$ cat src/rtl/wb_port_arbiter.sv
// wb_port_arbiter: merges the in-order pipeline WB stage and a buffered
// long-latency unit onto the register file's single write port.
// The pipeline has priority, and a starvation counter can request a pipeline stall.
// The block also reports which registers still have results waiting in the queue.
module wb_port_arbiter #(
    parameter int unsigned XLEN         = 32,
    parameter int unsigned DEPTH        = 4,
    parameter int unsigned STARVE_LIMIT = 4
) (
    input  logic            clk,
    input  logic            reset_n,
    input  logic            pipe_wen,
    input  logic [4:0]      pipe_rd,
    input  logic [XLEN-1:0] pipe_data,
    input  logic            lu_valid,
    output logic            lu_ready,
    input  logic [4:0]      lu_rd,
    input  logic [XLEN-1:0] lu_data,
    input  logic [4:0]      query_rs1,
    input  logic [4:0]      query_rs2,
    output logic            rs1_pending,
    output logic            rs2_pending,
    output logic            pipe_stall,
    output logic            rd_wen,
    output logic [4:0]      rd_addr,
    output logic [XLEN-1:0] rd_data
);

    localparam int unsigned AW = $clog2(DEPTH);
    localparam int unsigned PW = AW + 1;
    localparam int unsigned CW = $clog2(STARVE_LIMIT + 1);
    localparam logic [CW-1:0] CNT_TRIP = CW'(STARVE_LIMIT - 1);
    localparam logic [CW-1:0] CNT_MAX  = CW'(STARVE_LIMIT);

    typedef struct packed {
        logic [4:0]      rd;
        logic [XLEN-1:0] data;
    } wb_entry_t;

    wb_entry_t        mem_q [DEPTH];
    logic [DEPTH-1:0] valid_q, valid_d;
    logic [PW-1:0]    wr_ptr_q, wr_ptr_d;
    logic [PW-1:0]    rd_ptr_q, rd_ptr_d;
    logic [CW-1:0]    cnt_q, cnt_d;
    logic             stall_q, stall_d;
    logic             out_en_q;

    logic [AW-1:0]    wr_idx, rd_idx;
    logic             empty, full;
    logic             pipe_hit, pipe_gnt, head_gnt, push;
    wb_entry_t        head;

    // Pointer-derived FIFO status; the extra MSB separates full from empty.
    always_comb begin
        wr_idx = wr_ptr_q[AW-1:0];
        rd_idx = rd_ptr_q[AW-1:0];
        empty  = (wr_ptr_q == rd_ptr_q);
        full   = (wr_ptr_q[AW] != rd_ptr_q[AW]) && (wr_idx == rd_idx);
        head   = mem_q[rd_idx];
    end

    // Write-port grant: the pipeline wins unless a stall is in force or it targets x0.
    always_comb begin
        pipe_hit = pipe_wen && (pipe_rd != 5'd0);
        pipe_gnt = !stall_q && pipe_hit;
        head_gnt = !empty && (stall_q || !pipe_hit);
        push     = lu_valid && !full && (lu_rd != 5'd0);
    end

    // Register-file port drive; held off until the first edge after reset release.
    always_comb begin
        rd_wen  = 1'b0;
        rd_addr = 5'd0;
        rd_data = '0;
        if (out_en_q) begin
            if (pipe_gnt) begin
                rd_wen  = 1'b1;
                rd_addr = pipe_rd;
                rd_data = pipe_data;
            end else if (head_gnt) begin
                rd_wen  = 1'b1;
                rd_addr = head.rd;
                rd_data = head.data;
            end
        end
    end

    // Next-state for pointers, entry valid bits and the starvation tracking.
    always_comb begin
        wr_ptr_d = wr_ptr_q;
        rd_ptr_d = rd_ptr_q;
        valid_d  = valid_q;
        cnt_d    = cnt_q;
        stall_d  = stall_q;
        if (head_gnt) begin
            rd_ptr_d        = rd_ptr_q + PW'(1);
            valid_d[rd_idx] = 1'b0;
        end
        if (push) begin
            wr_ptr_d        = wr_ptr_q + PW'(1);
            valid_d[wr_idx] = 1'b1;
        end
        if (empty || head_gnt) begin
            cnt_d = '0;
            if (head_gnt) begin
                stall_d = 1'b0;
            end
        end else begin
            if (cnt_q == CNT_TRIP) begin
                stall_d = 1'b1;
            end
            if (cnt_q != CNT_MAX) begin
                cnt_d = cnt_q + CW'(1);
            end
        end
    end

    // Control state registers.
    always_ff @(posedge clk or negedge reset_n) begin
        if (!reset_n) begin
            wr_ptr_q <= '0;
            rd_ptr_q <= '0;
            valid_q  <= '0;
            cnt_q    <= '0;
            stall_q  <= 1'b0;
            out_en_q <= 1'b0;
        end else begin
            wr_ptr_q <= wr_ptr_d;
            rd_ptr_q <= rd_ptr_d;
            valid_q  <= valid_d;
            cnt_q    <= cnt_d;
            stall_q  <= stall_d;
            out_en_q <= 1'b1;
        end
    end

    // Entry storage; contents are qualified by valid_q so no reset is needed.
    always_ff @(posedge clk) begin
        if (push) begin
            mem_q[wr_idx].rd   <= lu_rd;
            mem_q[wr_idx].data <= lu_data;
        end
    end

    // Hazard lookup across every queued entry, including the head being written.
    always_comb begin
        rs1_pending = 1'b0;
        rs2_pending = 1'b0;
        for (int unsigned i = 0; i < DEPTH; i++) begin
            if (valid_q[AW'(i)] && (mem_q[AW'(i)].rd == query_rs1) && (query_rs1 != 5'd0)) begin
                rs1_pending = 1'b1;
            end
            if (valid_q[AW'(i)] && (mem_q[AW'(i)].rd == query_rs2) && (query_rs2 != 5'd0)) begin
                rs2_pending = 1'b1;
            end
        end
    end

    assign lu_ready   = !full;
    assign pipe_stall = stall_q;

endmodule

$ cat config.mk
export PLATFORM = ihp-sg13g2
export DESIGN_NAME = wb_port_arbiter
export DESIGN_NICKNAME = d
export VERILOG_FILES = /design/src/rtl/wb_port_arbiter.sv
export SDC_FILE = /design/constraint.sdc
export NUM_CORES = 1
export LEC_CHECK = 0
export BUFFER_PORTS_ARGS = -buffer_cell sg13g2_buf_2
export CAP_MARGIN = 20
export CELL_PAD_IN_SITES_DETAIL_PLACEMENT = 1
export CELL_PAD_IN_SITES_GLOBAL_PLACEMENT = 2
export CORE_ASPECT_RATIO = 0.75
export CORE_MARGIN = 20
export CORE_UTILIZATION = 38
export DETAILED_ROUTE_END_ITERATION = 8
export GPL_TIMING_DRIVEN = 0
export PLACE_DENSITY_LB_ADDON = 0.1
export SLEW_MARGIN = 0
export SYNTH_ARGS = -nofsm -noshare
export SYNTH_HDL_FRONTEND = slang
export SYNTH_SLANG_ARGS = --single-unit
$ cat constraint.sdc
create_clock -name clk -period 1.4 [get_ports clk]
set_clock_uncertainty 0.15 [all_clocks]
set_input_delay 0.28 -clock clk [delete_from_list [all_inputs] [get_ports clk]]
set_output_delay 0.28 -clock clk [all_outputs]
set_load 0.005 [all_outputs]
==> results of run 1 <==
## worst reg2reg max path, stage by stage (launching register included)
cell and delay [ns]:
dfrbpq_2 0.20, xor2_1 0.14, nand3b_1 0.12, buf_2 0.10
buf_1 0.07, buf_1 0.08, buf_1 0.08, buf_1 0.07
buf_1 0.07, buf_1 0.06, buf_1 0.06, buf_1 0.06
buf_1 0.07, buf_1 0.07, buf_1 0.06, buf_1 0.07
buf_2 0.08, nand4_1 0.09, buf_2 0.12, a21o_1 0.11
## cells in the final DEF, fill, tap and decap left out, types with 12 or more instances in the layout
master	n
tiehi	149
xor2_1	36
buf_8	88
buf_1	56
nand2_1	35
buf_4	19
buf_2	140
buf_16	58
dfrbpq_2	12
dfrbpq_1	151
nor4_2	13
mux2_1	148
nand3_1	38
a21oi_2	16
mux4_1	37
dlygate4sd3_1	38
inv_1	12
xnor2_1	16
a21oi_1	24
## worst paths after layout
check / startpoint / to / slack (ns) / cells past startpoint
max: rd_ptr_q[1] / valid_q[3] / -0.66 / 19
min in group asynchronous: reset_n / pipe_stall / 0.18 / 2
max in group asynchronous: reset_n / wr_ptr_q[1] / 0.84 / 2
min reg2reg: rd_ptr_q[2] / rd_ptr_q[2] / 0.14 / 1
max reg2reg: rd_ptr_q[1] / valid_q[3] / -0.66 / 19
min: rd_ptr_q[2] / rd_ptr_q[2] / 0.14 / 1
## where the power goes
group          internal, mW  switching (mW)  total [mW]
Combinational          7.27            4.09        11.4
Clock                  3.40            1.65        5.05
Sequential             9.57            1.05        10.6
Total                  20.2            6.80        27.0
## cell families (layout without fill, tap and decap cells)
family                    count (synthesis)  count (layout)  synth area share [%]
muxes                                   185             185                 27.20
xor gates and xnor gates                 52              52                 5.013
and+or+nand+nor                         117             117                 7.146
buffers and inverters                    65             412                 4.170
DFF                                     163             163                 53.04
other                                     1             149               0.04821
AOI/OAI and AO/OA                        53              53                 3.385
## state kept, by name (all words and copies together) (netlist names)
name and count:
valid_q 4, cnt_q 3, out_en_q 1, wr_ptr_q 3, pipe_stall 1, mem_q 148, rd_ptr_q 3
## through the flow
step | hold slack, ns | power, mW | setup WS, ns | utilization (%)
after detailed placement | 0.1319 | 17.87 | -0.9932 | 46.01
after CTS | 0.1423 | 25.23 | -0.6149 | 56.73
final | 0.1447 | 27.03 | -0.6551 | 60.53
after global routing | 0.1511 | 28.08 | -0.8163 | 60.53
after global placement | 0.1185 | 17.35 | -0.5203 | 45.21
after floorplan | 0.1093 | 15.38 | 0.02814 | -
## per-layer routing
layer | GRT usage [%] | routed length, um | up-vias | part of all wire (%)
Metal2 | 22.25 | 22920 | 3157 | 53
Metal1 | - | - | 3326 | -
Metal4 | 0 | 402 | 0 | 0.94
Metal3 | 15.96 | 19530 | 63 | 46
Metal5 | 0 | 0 | - | 0
## repair_timing
item | CTS | global route
gates resized for setup | 212 | 125
setup buffers | 42 | 103
hold buffers | 38 | 0
endpoints found under the hold margin | 146 | 0
setup endpoints to repair | 180 | 195
pin swaps | 26 | 48
## layout make-up
type	count	area (um2)
timing repair buffer	302	4756
fill	2170	15060
inverter	10	67.13
multi-input combinational	407	6646
tie	149	1081
clock buffer	49	1504
buffer	48	1020
clock inverter	3	16.33
sequential	163	8007
==> results.yml, run 1 <==
cts:
  cts_tree: "done"
  cts_buffer_depth: 3
  clkTransAtPathRegs_ns: 0.03
  clk_latency_ns: 0.37
  cts_root_buf: "buf_8"
  cts_buffers: 49
  cts_max_level: 5
  cts_sinks: 163
placement:
  place_hpwl_mm: 30.11
  io_buffer_count: 119
  dp_cells: 945
  gp_congestion: 0.5641
  dpl_cell_area_mm2: 0.01756
floorplanning:
  fp.dieH_um: 212.4
  initial_core_util_pct: 39.45
  dieArea_mm2: 0.05731
  coreArea_mm2: 0.03816
  dieWidth_um: 269.8
  ios: 130
  row_count: 44
  tap_cells: 0
sta:
  tightest_slew_ns: 0.2797
  drv_fanout: 1
  max_freq_ghz: 0.4866
  setup_ws_ns: -0.6551
  fin_crit_sh_pct: 146.8
  slew_violations: 0
  final.min_clock_period_ns: 2.055
  hold_violations: 0
  setup_viol: 198
  slew_headroom_pct: 88.84
  rsz0062_at_grt: "yes"
  setup_tns_ns: -53.69
critical_path:
  cp_top_family: "buffers and inverters"
  end_kind: "flip-flop"
  critical_path_class: "flip-flop to flip-flop"
  crit_slowest_cell: "dfrbpq_2"
  start_kind: "flip-flop"
  cpPeakStageDelay_ns: 0.20
  worst-endpoint-required_ns: 1.51
  cp_num_buf_inv: 15
  arrival_ns: 2.16
  cp_cell_sequence: "xor2_1, nand3b_1, buf_2, buf_1, buf_1, buf_1, buf_1, buf_1, buf_1, buf_1, buf_1, buf_1, buf_1, buf_1, buf_1, buf_2, nand4_1, buf_2, a21o_1"
  critPathMaxFanout: 3
  cp_common_cell: "buf_1"
pwr:
  p_leak_nw: 1083
  ir_worst_vdd_v: 0.01191
  power_density_mw_per_mm2: 1170
status:
  violations: "max-fanout violations, negative setup slack"
  status: "finished with violations"
synthesis:
  ys_ff_latch: 163
  yosys.cell_types.count: 28
  synth_warnings: 1
  synth_common_cells: "dfrbpq_1, mux2_1, a21oi_1, nand2_1, nand3_1"
  syn_area_per_cell_um2: 23.67
  synth-seq-area-share_pct: 53.04
  syn_area_mm2: 0.01506
  yosysTopAreaCellShare_pct: 53.04
  yosysTopAreaCell: "dfrbpq_1"
  synth_cells: 636
  ys.flop_type: "dfrbpq_1"
  synth.area.top_cells: "dfrbpq_1, mux2_1, mux4_1"
  yosys.cell_count.top_type: "dfrbpq_1"
route:
  post_drt_via_cell_ratio: 5.788
  drt_wl_total_mm: 42.85
  drc: 0
  drtIter0Drc: 253
  wire_per_inst_um: 37.89
  ant_nets: 0
  vias: 6546
  drtPass1Iterations: 4
global_routing:
  grt_first_pass_wirelength_mm: 59.36
  antenna_found_initial: 0
  gr-total-overflow: 0
  first_global_vias: 7225
  grtUsageTotal_pct: 9.390
  grt_max_degree: 17
layout:
  stdcell_count: 1131
  num_antenna_cells: 0
  fin_area_mm2: 0.02310
  syn2layout_area_growth_pct: 53.41
  drive_above_1_share_pct: 31.30
  nets: 1218
run:
  drv_cap: 0
worst_hold_path:
  hp-class: "flip-flop to flip-flop"
No activity file was read; power rests on OpenSTA's default activity.
==> run 2: changes to the inputs <==
--- a/config.mk
+++ b/config.mk
@@ -15,6 +15,7 @@
 export DETAILED_ROUTE_END_ITERATION = 8
 export GPL_TIMING_DRIVEN = 0
 export PLACE_DENSITY_LB_ADDON = 0.1
+export REMOVE_ABC_BUFFERS = 1
 export SLEW_MARGIN = 0
 export SYNTH_ARGS = -nofsm -noshare
 export SYNTH_HDL_FRONTEND = slang
==> results.yml, run 2 (synthesized netlist as in run 1, its figures left out) <==
floorplanning:
  coreArea_mm2: 0.03816
  initial_core_util_pct: 39.45
  dieWidth_um: 269.8
  tap_cells: 0
  ios: 130
  dieArea_mm2: 0.05731
  fp.dieH_um: 212.4
  row_count: 44
placement:
  dp_cells: 926
  pre_cts_slack_ns: -1.247
  gp_congestion: 0.5339
  place_hpwl_mm: 27.63
  io_buffer_count: 129
pwr:
  ir_worst_vdd_v: 0.01945
  p_leak_nw: 1126
  power_density_mw_per_mm2: 1161
cts:
  cts_buffers: 49
  cts_tree: "done"
  cts_buffer_depth: 3
  cts_root_buf: "buf_8"
  cts_sinks: 163
  cts_max_level: 5
  clkTransAtPathRegs_ns: 0.03
  clk_latency_ns: 0.37
layout:
  stdcell_count: 1079
  num_antenna_cells: 0
  regArea_mm2: 0.008018
  final_cell_mix: "buf_2, tiehi, mux2_1, dfrbpq_1, buf_8"
  nets: 1166
  largestRegisters: "mem_q (148), valid_q (4)"
  syn2layout_area_growth_pct: 47.64
  largest_register_ffs: 148
  top_register: "mem_q"
  multi_input_area_mm2: 0.006577
  final_common_cell: "buf_2"
  post-route-util_pct: 58.25
  drive_above_1_share_pct: 30.68
  nFillCells: 2196
run:
  drv_cap: 0
route:
  drtIter0Drc: 245
  drt_wl_total_mm: 40.04
  wire_per_inst_um: 37.11
  ant_nets: 0
  post_drt_via_cell_ratio: 5.859
  vias: 6322
  drc: 0
  drtPass1Iterations: 4
sta:
  hold_violations: 0
  tightest_slew_ns: 0.4520
  fin_crit_sh_pct: 142.0
  setup_viol: 202
  drv_fanout: 1
  max_freq_ghz: 0.5029
  setup_ws_ns: -0.5885
  slew_headroom_pct: 81.97
  final.min_clock_period_ns: 1.988
  slew_violations: 0
  rsz0062_at_grt: "yes"
critical_path:
  worst-endpoint-required_ns: 0.97
  start_kind: "flip-flop"
  end_kind: "primary output"
  arrival_ns: 1.56
  critPathMaxFanout: 7
  critical_path_class: "flip-flop to primary output"
global_routing:
  grtUsageTotal_pct: 9.000
  gr-total-overflow: 0
  grt_first_pass_wirelength_mm: 57.74
  antenna_found_initial: 0
  first_global_vias: 7096
  grt_max_degree: 17
status:
  violations: "max-fanout violations, negative setup slack"
  status: "finished with violations"
worst_hold_path:
  hp-class: "flip-flop to flip-flop"
==> run 2: cell types whose count changed in the layout (fill, tap and decap cells not counted), moves of 2 or more <==
cell	delta
buf_1	-35
buf_8	-20
a21oi_1	+12
a21oi_2	-12
buf_2	+12
buf_4	-7
dfrbpq_1	-6
dfrbpq_2	+6
nand2_1	+3
nand2_2	-3
buf_16	-2
inv_4	+2
==> run 2: worst max-delay path, stage by stage, from the launching register on <==
cell and delay [ns]:
dfrbpq_2 0.19, buf_8 0.08, buf_16 0.06, xor2_1 0.12
nand3b_1 0.11, buf_2 0.10, buf_8 0.09, buf_16 0.08
nand3_1 0.14, a21oi_1 0.11, buf_2 0.10
==> run 2: power by group <==
part / internal (mW) / switching [mW]
Combinational: 6.55 / 3.65
Sequential: 9.58 / 1.05
Clock: 3.39 / 1.58
==> run 2: metal layers <==
layer | GRT usage, % | vias to the layer above | routed length [um]
Metal1 | - | 3214 | -
Metal4 | 0.06069 | 2 | 324
Metal5 | 0 | - | 3
Metal3 | 13.86 | 66 | 17030
Metal2 | 23.11 | 3040 | 22680
==> run 2: worst paths after layout <==
kind	cells after the start	end	from	slack, ns
max in group asynchronous	2	rd_ptr_q[0]	reset_n	0.85
worst max-delay path	10	rd_data[3]	rd_ptr_q[1]	-0.59
worst min-delay path	1	cnt_q[0]	cnt_q[0]	0.14
worst max register to register	13	mem_q[0][31]	rd_ptr_q[1]	-0.41
min in group asynchronous	2	out_en_q	reset_n	0.18
worst min register to register	1	cnt_q[0]	cnt_q[0]	0.14
==> run 2: timing repair <==
action / in CTS / in global routing
hold buffers: 38 / 0
pin swaps: 22 / 38
hold endpoints to repair: 146 / 0
setup buffers: 57 / 20
setup endpoints to repair: 203 / 203
gates resized for setup: 227 / 81
==> run 2: layout make-up <==
cell class	instances	share of cell area (%)
Clock buffer	49	6.767
Clock inverter	3	0.07346
Inverter	10	0.2939
Multi-Input combinational cell	407	29.59
Sequential cell	163	36.07
Tie cell	149	4.865
Timing Repair Buffer	298	22.34
==> run 2: stage by stage <==
stage / instance area (um2) / setup TNS [ns] / power [mW] / hold slack (ns)
2_1_floorplan: 15560 / -380.98 / 15.51 / 0.1093
3_3_place_gp: 16730 / -754.50 / 17.25 / 0.1198
3_5_place_dp: 17220 / -191.47 / 17.39 / 0.1271
4_1_cts: 21480 / -44.72 / 24.81 / 0.1289
5_1_grt: 22230 / -85.06 / 26.84 / 0.1547
6_report: 22230 / -65.43 / 25.82 / 0.1383
==> run 3: changes to the inputs <==
--- a/config.mk
+++ b/config.mk
@@ -5,13 +5,14 @@
 export SDC_FILE = /design/constraint.sdc
 export NUM_CORES = 1
 export LEC_CHECK = 0
+export ABC_AREA = 1
 export BUFFER_PORTS_ARGS = -buffer_cell sg13g2_buf_2
 export CAP_MARGIN = 20
 export CELL_PAD_IN_SITES_DETAIL_PLACEMENT = 1
 export CELL_PAD_IN_SITES_GLOBAL_PLACEMENT = 2
 export CORE_ASPECT_RATIO = 0.75
 export CORE_MARGIN = 20
-export CORE_UTILIZATION = 38
+export CORE_UTILIZATION = 34
 export DETAILED_ROUTE_END_ITERATION = 8
 export GPL_TIMING_DRIVEN = 0
 export PLACE_DENSITY_LB_ADDON = 0.1
==> results.yml, run 3 <==
status:
  status: "finished with violations"
  violations: "max-fanout violations, negative setup slack"
synthesis:
  syn_area_per_cell_um2: 14.58
  syn_area_mm2: 0.01650
  synth_warnings: 1
  synth_common_cells: "nand2_1, dfrbpq_1, nand4_1"
  ys.flop_type: "dfrbpq_1"
  synth-seq-area-share_pct: 48.39
  yosysTopAreaCellShare_pct: 48.39
  yosysTopAreaCell: "dfrbpq_1"
  synth_cells: 1132
  yosys.cell_count.top_type: "nand2_1"
  ys_ff_latch: 163
  yosys.cell_types.count: 26
  synth.area.top_cells: "dfrbpq_1, nand2_1, nand4_1"
layout:
  syn2layout_area_growth_pct: 56.26
  final_common_cell: "nand2_1"
  largestRegisters: "mem_q (148), valid_q (4)"
  drive_above_1_share_pct: 37.42
  final_cell_mix: "nand2_1, nand2_2, buf_2, tiehi, dfrbpq_1"
  top_register: "mem_q"
  num_antenna_cells: 0
  nFillCells: 3080
  largest_register_ffs: 148
  nets: 1712
run:
  drv_cap: 0
route:
  drc: 0
  ant_nets: 0
  dr_wl_metal3_mm: 25.36
  drtPass1Iterations: 4
  vias: 9421
  post_drt_via_cell_ratio: 5.798
  wl_metal4_mm: 1.308
  drtIter0Drc: 441
  wire_per_inst_um: 34.63
  wl_metal2_mm: 29.61
  drt_wl_total_mm: 56.27
critical_path:
  arrival_ns: 1.47
  cp_cell_sequence: "buf_1, nor2_2, buf_8, buf_8, buf_8, a22oi_1, nand2_1, nand2_2, a21oi_2, buf_2"
  critPathMaxFanout: 8
  cp_top_family: "buffers and inverters"
  start_kind: "flip-flop"
  crit_slowest_cell: "dfrbpq_2"
  end_kind: "primary output"
  cpPeakStageDelay_ns: 0.22
  worst-endpoint-required_ns: 0.97
  critical_path_class: "flip-flop to primary output"
  cp_common_cell: "buf_8"
  cp_num_buf_inv: 5
floorplanning:
  coreArea_mm2: 0.04703
  dieWidth_um: 294.4
  initial_core_util_pct: 35.09
  tap_cells: 0
  ios: 130
  row_count: 49
  fp.dieH_um: 230.8
  dieArea_mm2: 0.06795
cts:
  clkTransAtPathRegs_ns: 0.03
  cts_max_level: 5
  clk_latency_ns: 0.38
  cts_sinks: 163
  cts_root_buf: "buf_8"
  cts_buffer_depth: 3
  cts_tree: "done"
  cts_buffers: 49
worst_hold_path:
  hp-class: "flip-flop to flip-flop"
sta:
  final.min_clock_period_ns: 1.900
  tightest_slew_ns: 0.2707
  slew_violations: 0
  setup_viol: 195
  setup_ws_ns: -0.5003
  hold_ws_ns: 0.1372
  max_freq_ghz: 0.5262
  slew_headroom_pct: 89.21
  drv_fanout: 1
  hold_violations: 0
  rsz0062_at_grt: "yes"
  fin_crit_sh_pct: 135.7
placement:
  place_hpwl_mm: 38.24
  gp_congestion: 0.5048
  pre_cts_slack_ns: -1.347
  io_buffer_count: 129
pwr:
  p_leak_nw: 1413
  power_density_mw_per_mm2: 1112
  ir_worst_vdd_v: 0.04982
  power_mw: 28.67
global_routing:
  gr-total-overflow: 0
  grtUsageTotal_pct: 10.62
  antenna_found_initial: 0
  grt_first_pass_wirelength_mm: 81.32
  first_global_vias: 10130
  grt_max_degree: 17
[run 3: per-layer routing]
layer / GRT usage (%) / share of wire (%) / vias to the layer above
Metal5: 0 / 0 / -
Metal4: 0.1738 / 2.3 / 0
Metal3: 17.90 / 45 / 187
Metal2: 25.02 / 53 / 4472
Metal1: - / - / 4762
[run 3: cell type report]
type	count	area (um2)	area share, %
inverters	32	205.0	0.7950
tie cells	149	1081	4.193
multi-input cells	838	8103	31.42
repair buffers	391	6846	26.55
clock inverters	3	16.33	0.06332
flip-flops and latches	163	8032	31.15
clock buffers	49	1504	5.833
[run 3: worst paths after layout]
kind	from	endpoint	slack, ns	cells after the start
max	rd_ptr_q[1]	rd_data[19]	-0.50	10
min	mem_q[3][1]	mem_q[3][1]	0.14	2
max reg2reg	rd_ptr_q[1]	mem_q[0][8]	-0.31	15
min reg2reg	mem_q[3][1]	mem_q[3][1]	0.14	2
max in group asynchronous	reset_n	valid_q[2]	0.56	3
min in group asynchronous	reset_n	rd_ptr_q[1]	0.21	2
[run 3: per-stage QoR]
step / instances / setup TNS (ns) / utilization, % / area [um2]
finish: 1625 / -47.63 / 54.83 / 25790
global route: 1625 / -64.74 / 54.83 / 25790
CTS: 1605 / -54.50 / 52.52 / 24700
detailed placement: 1445 / -186.28 / 39.59 / 18620
global placement: 1311 / -1200.51 / 37.53 / 17650
floorplan: 1182 / -513.07 / - / 16480
[run 3: timing repair]
action                                  in CTS  in global routing
pin swaps                                   42                 32
endpoints found under the hold margin      148                  0
resized for setup                          469                185
endpoints found under the setup margin     201                196
setup buffers                              102                 40
hold buffers                                37                  0
[run 3: cell families after synthesis]
kind of cell	count (synthesis)	share of synthesized area, %
AO/OA/AOI/OAI	121	7.779
flip-flops	163	48.39
other	1	0.04398
XOR/XNOR	31	2.727
AND/OR/NAND/NOR	686	33.30
buffers and inverters	130	7.763
[run 3: worst reg2reg max path, stage delays in order, from the launching register on]
cell      delay, ns
dfrbpq_2       0.22
xnor2_1        0.13
buf_1          0.10
nand3_1        0.09
buf_4          0.11
buf_8          0.08
buf_16         0.08
buf_16         0.08
buf_16         0.07
nand3_1        0.05
buf_4          0.11
buf_8          0.09
buf_16         0.07
buf_16         0.07
nand2_2        0.05
nand2_1        0.04
[run 3: power by group]
group / switching [mW] / internal [mW] / total (mW)
Combinational: 6.13 / 7.06 / 13.2
Clock: 1.68 / 3.40 / 5.07
Sequential: 1.07 / 9.33 / 10.4
Total: 8.88 / 19.8 / 28.7
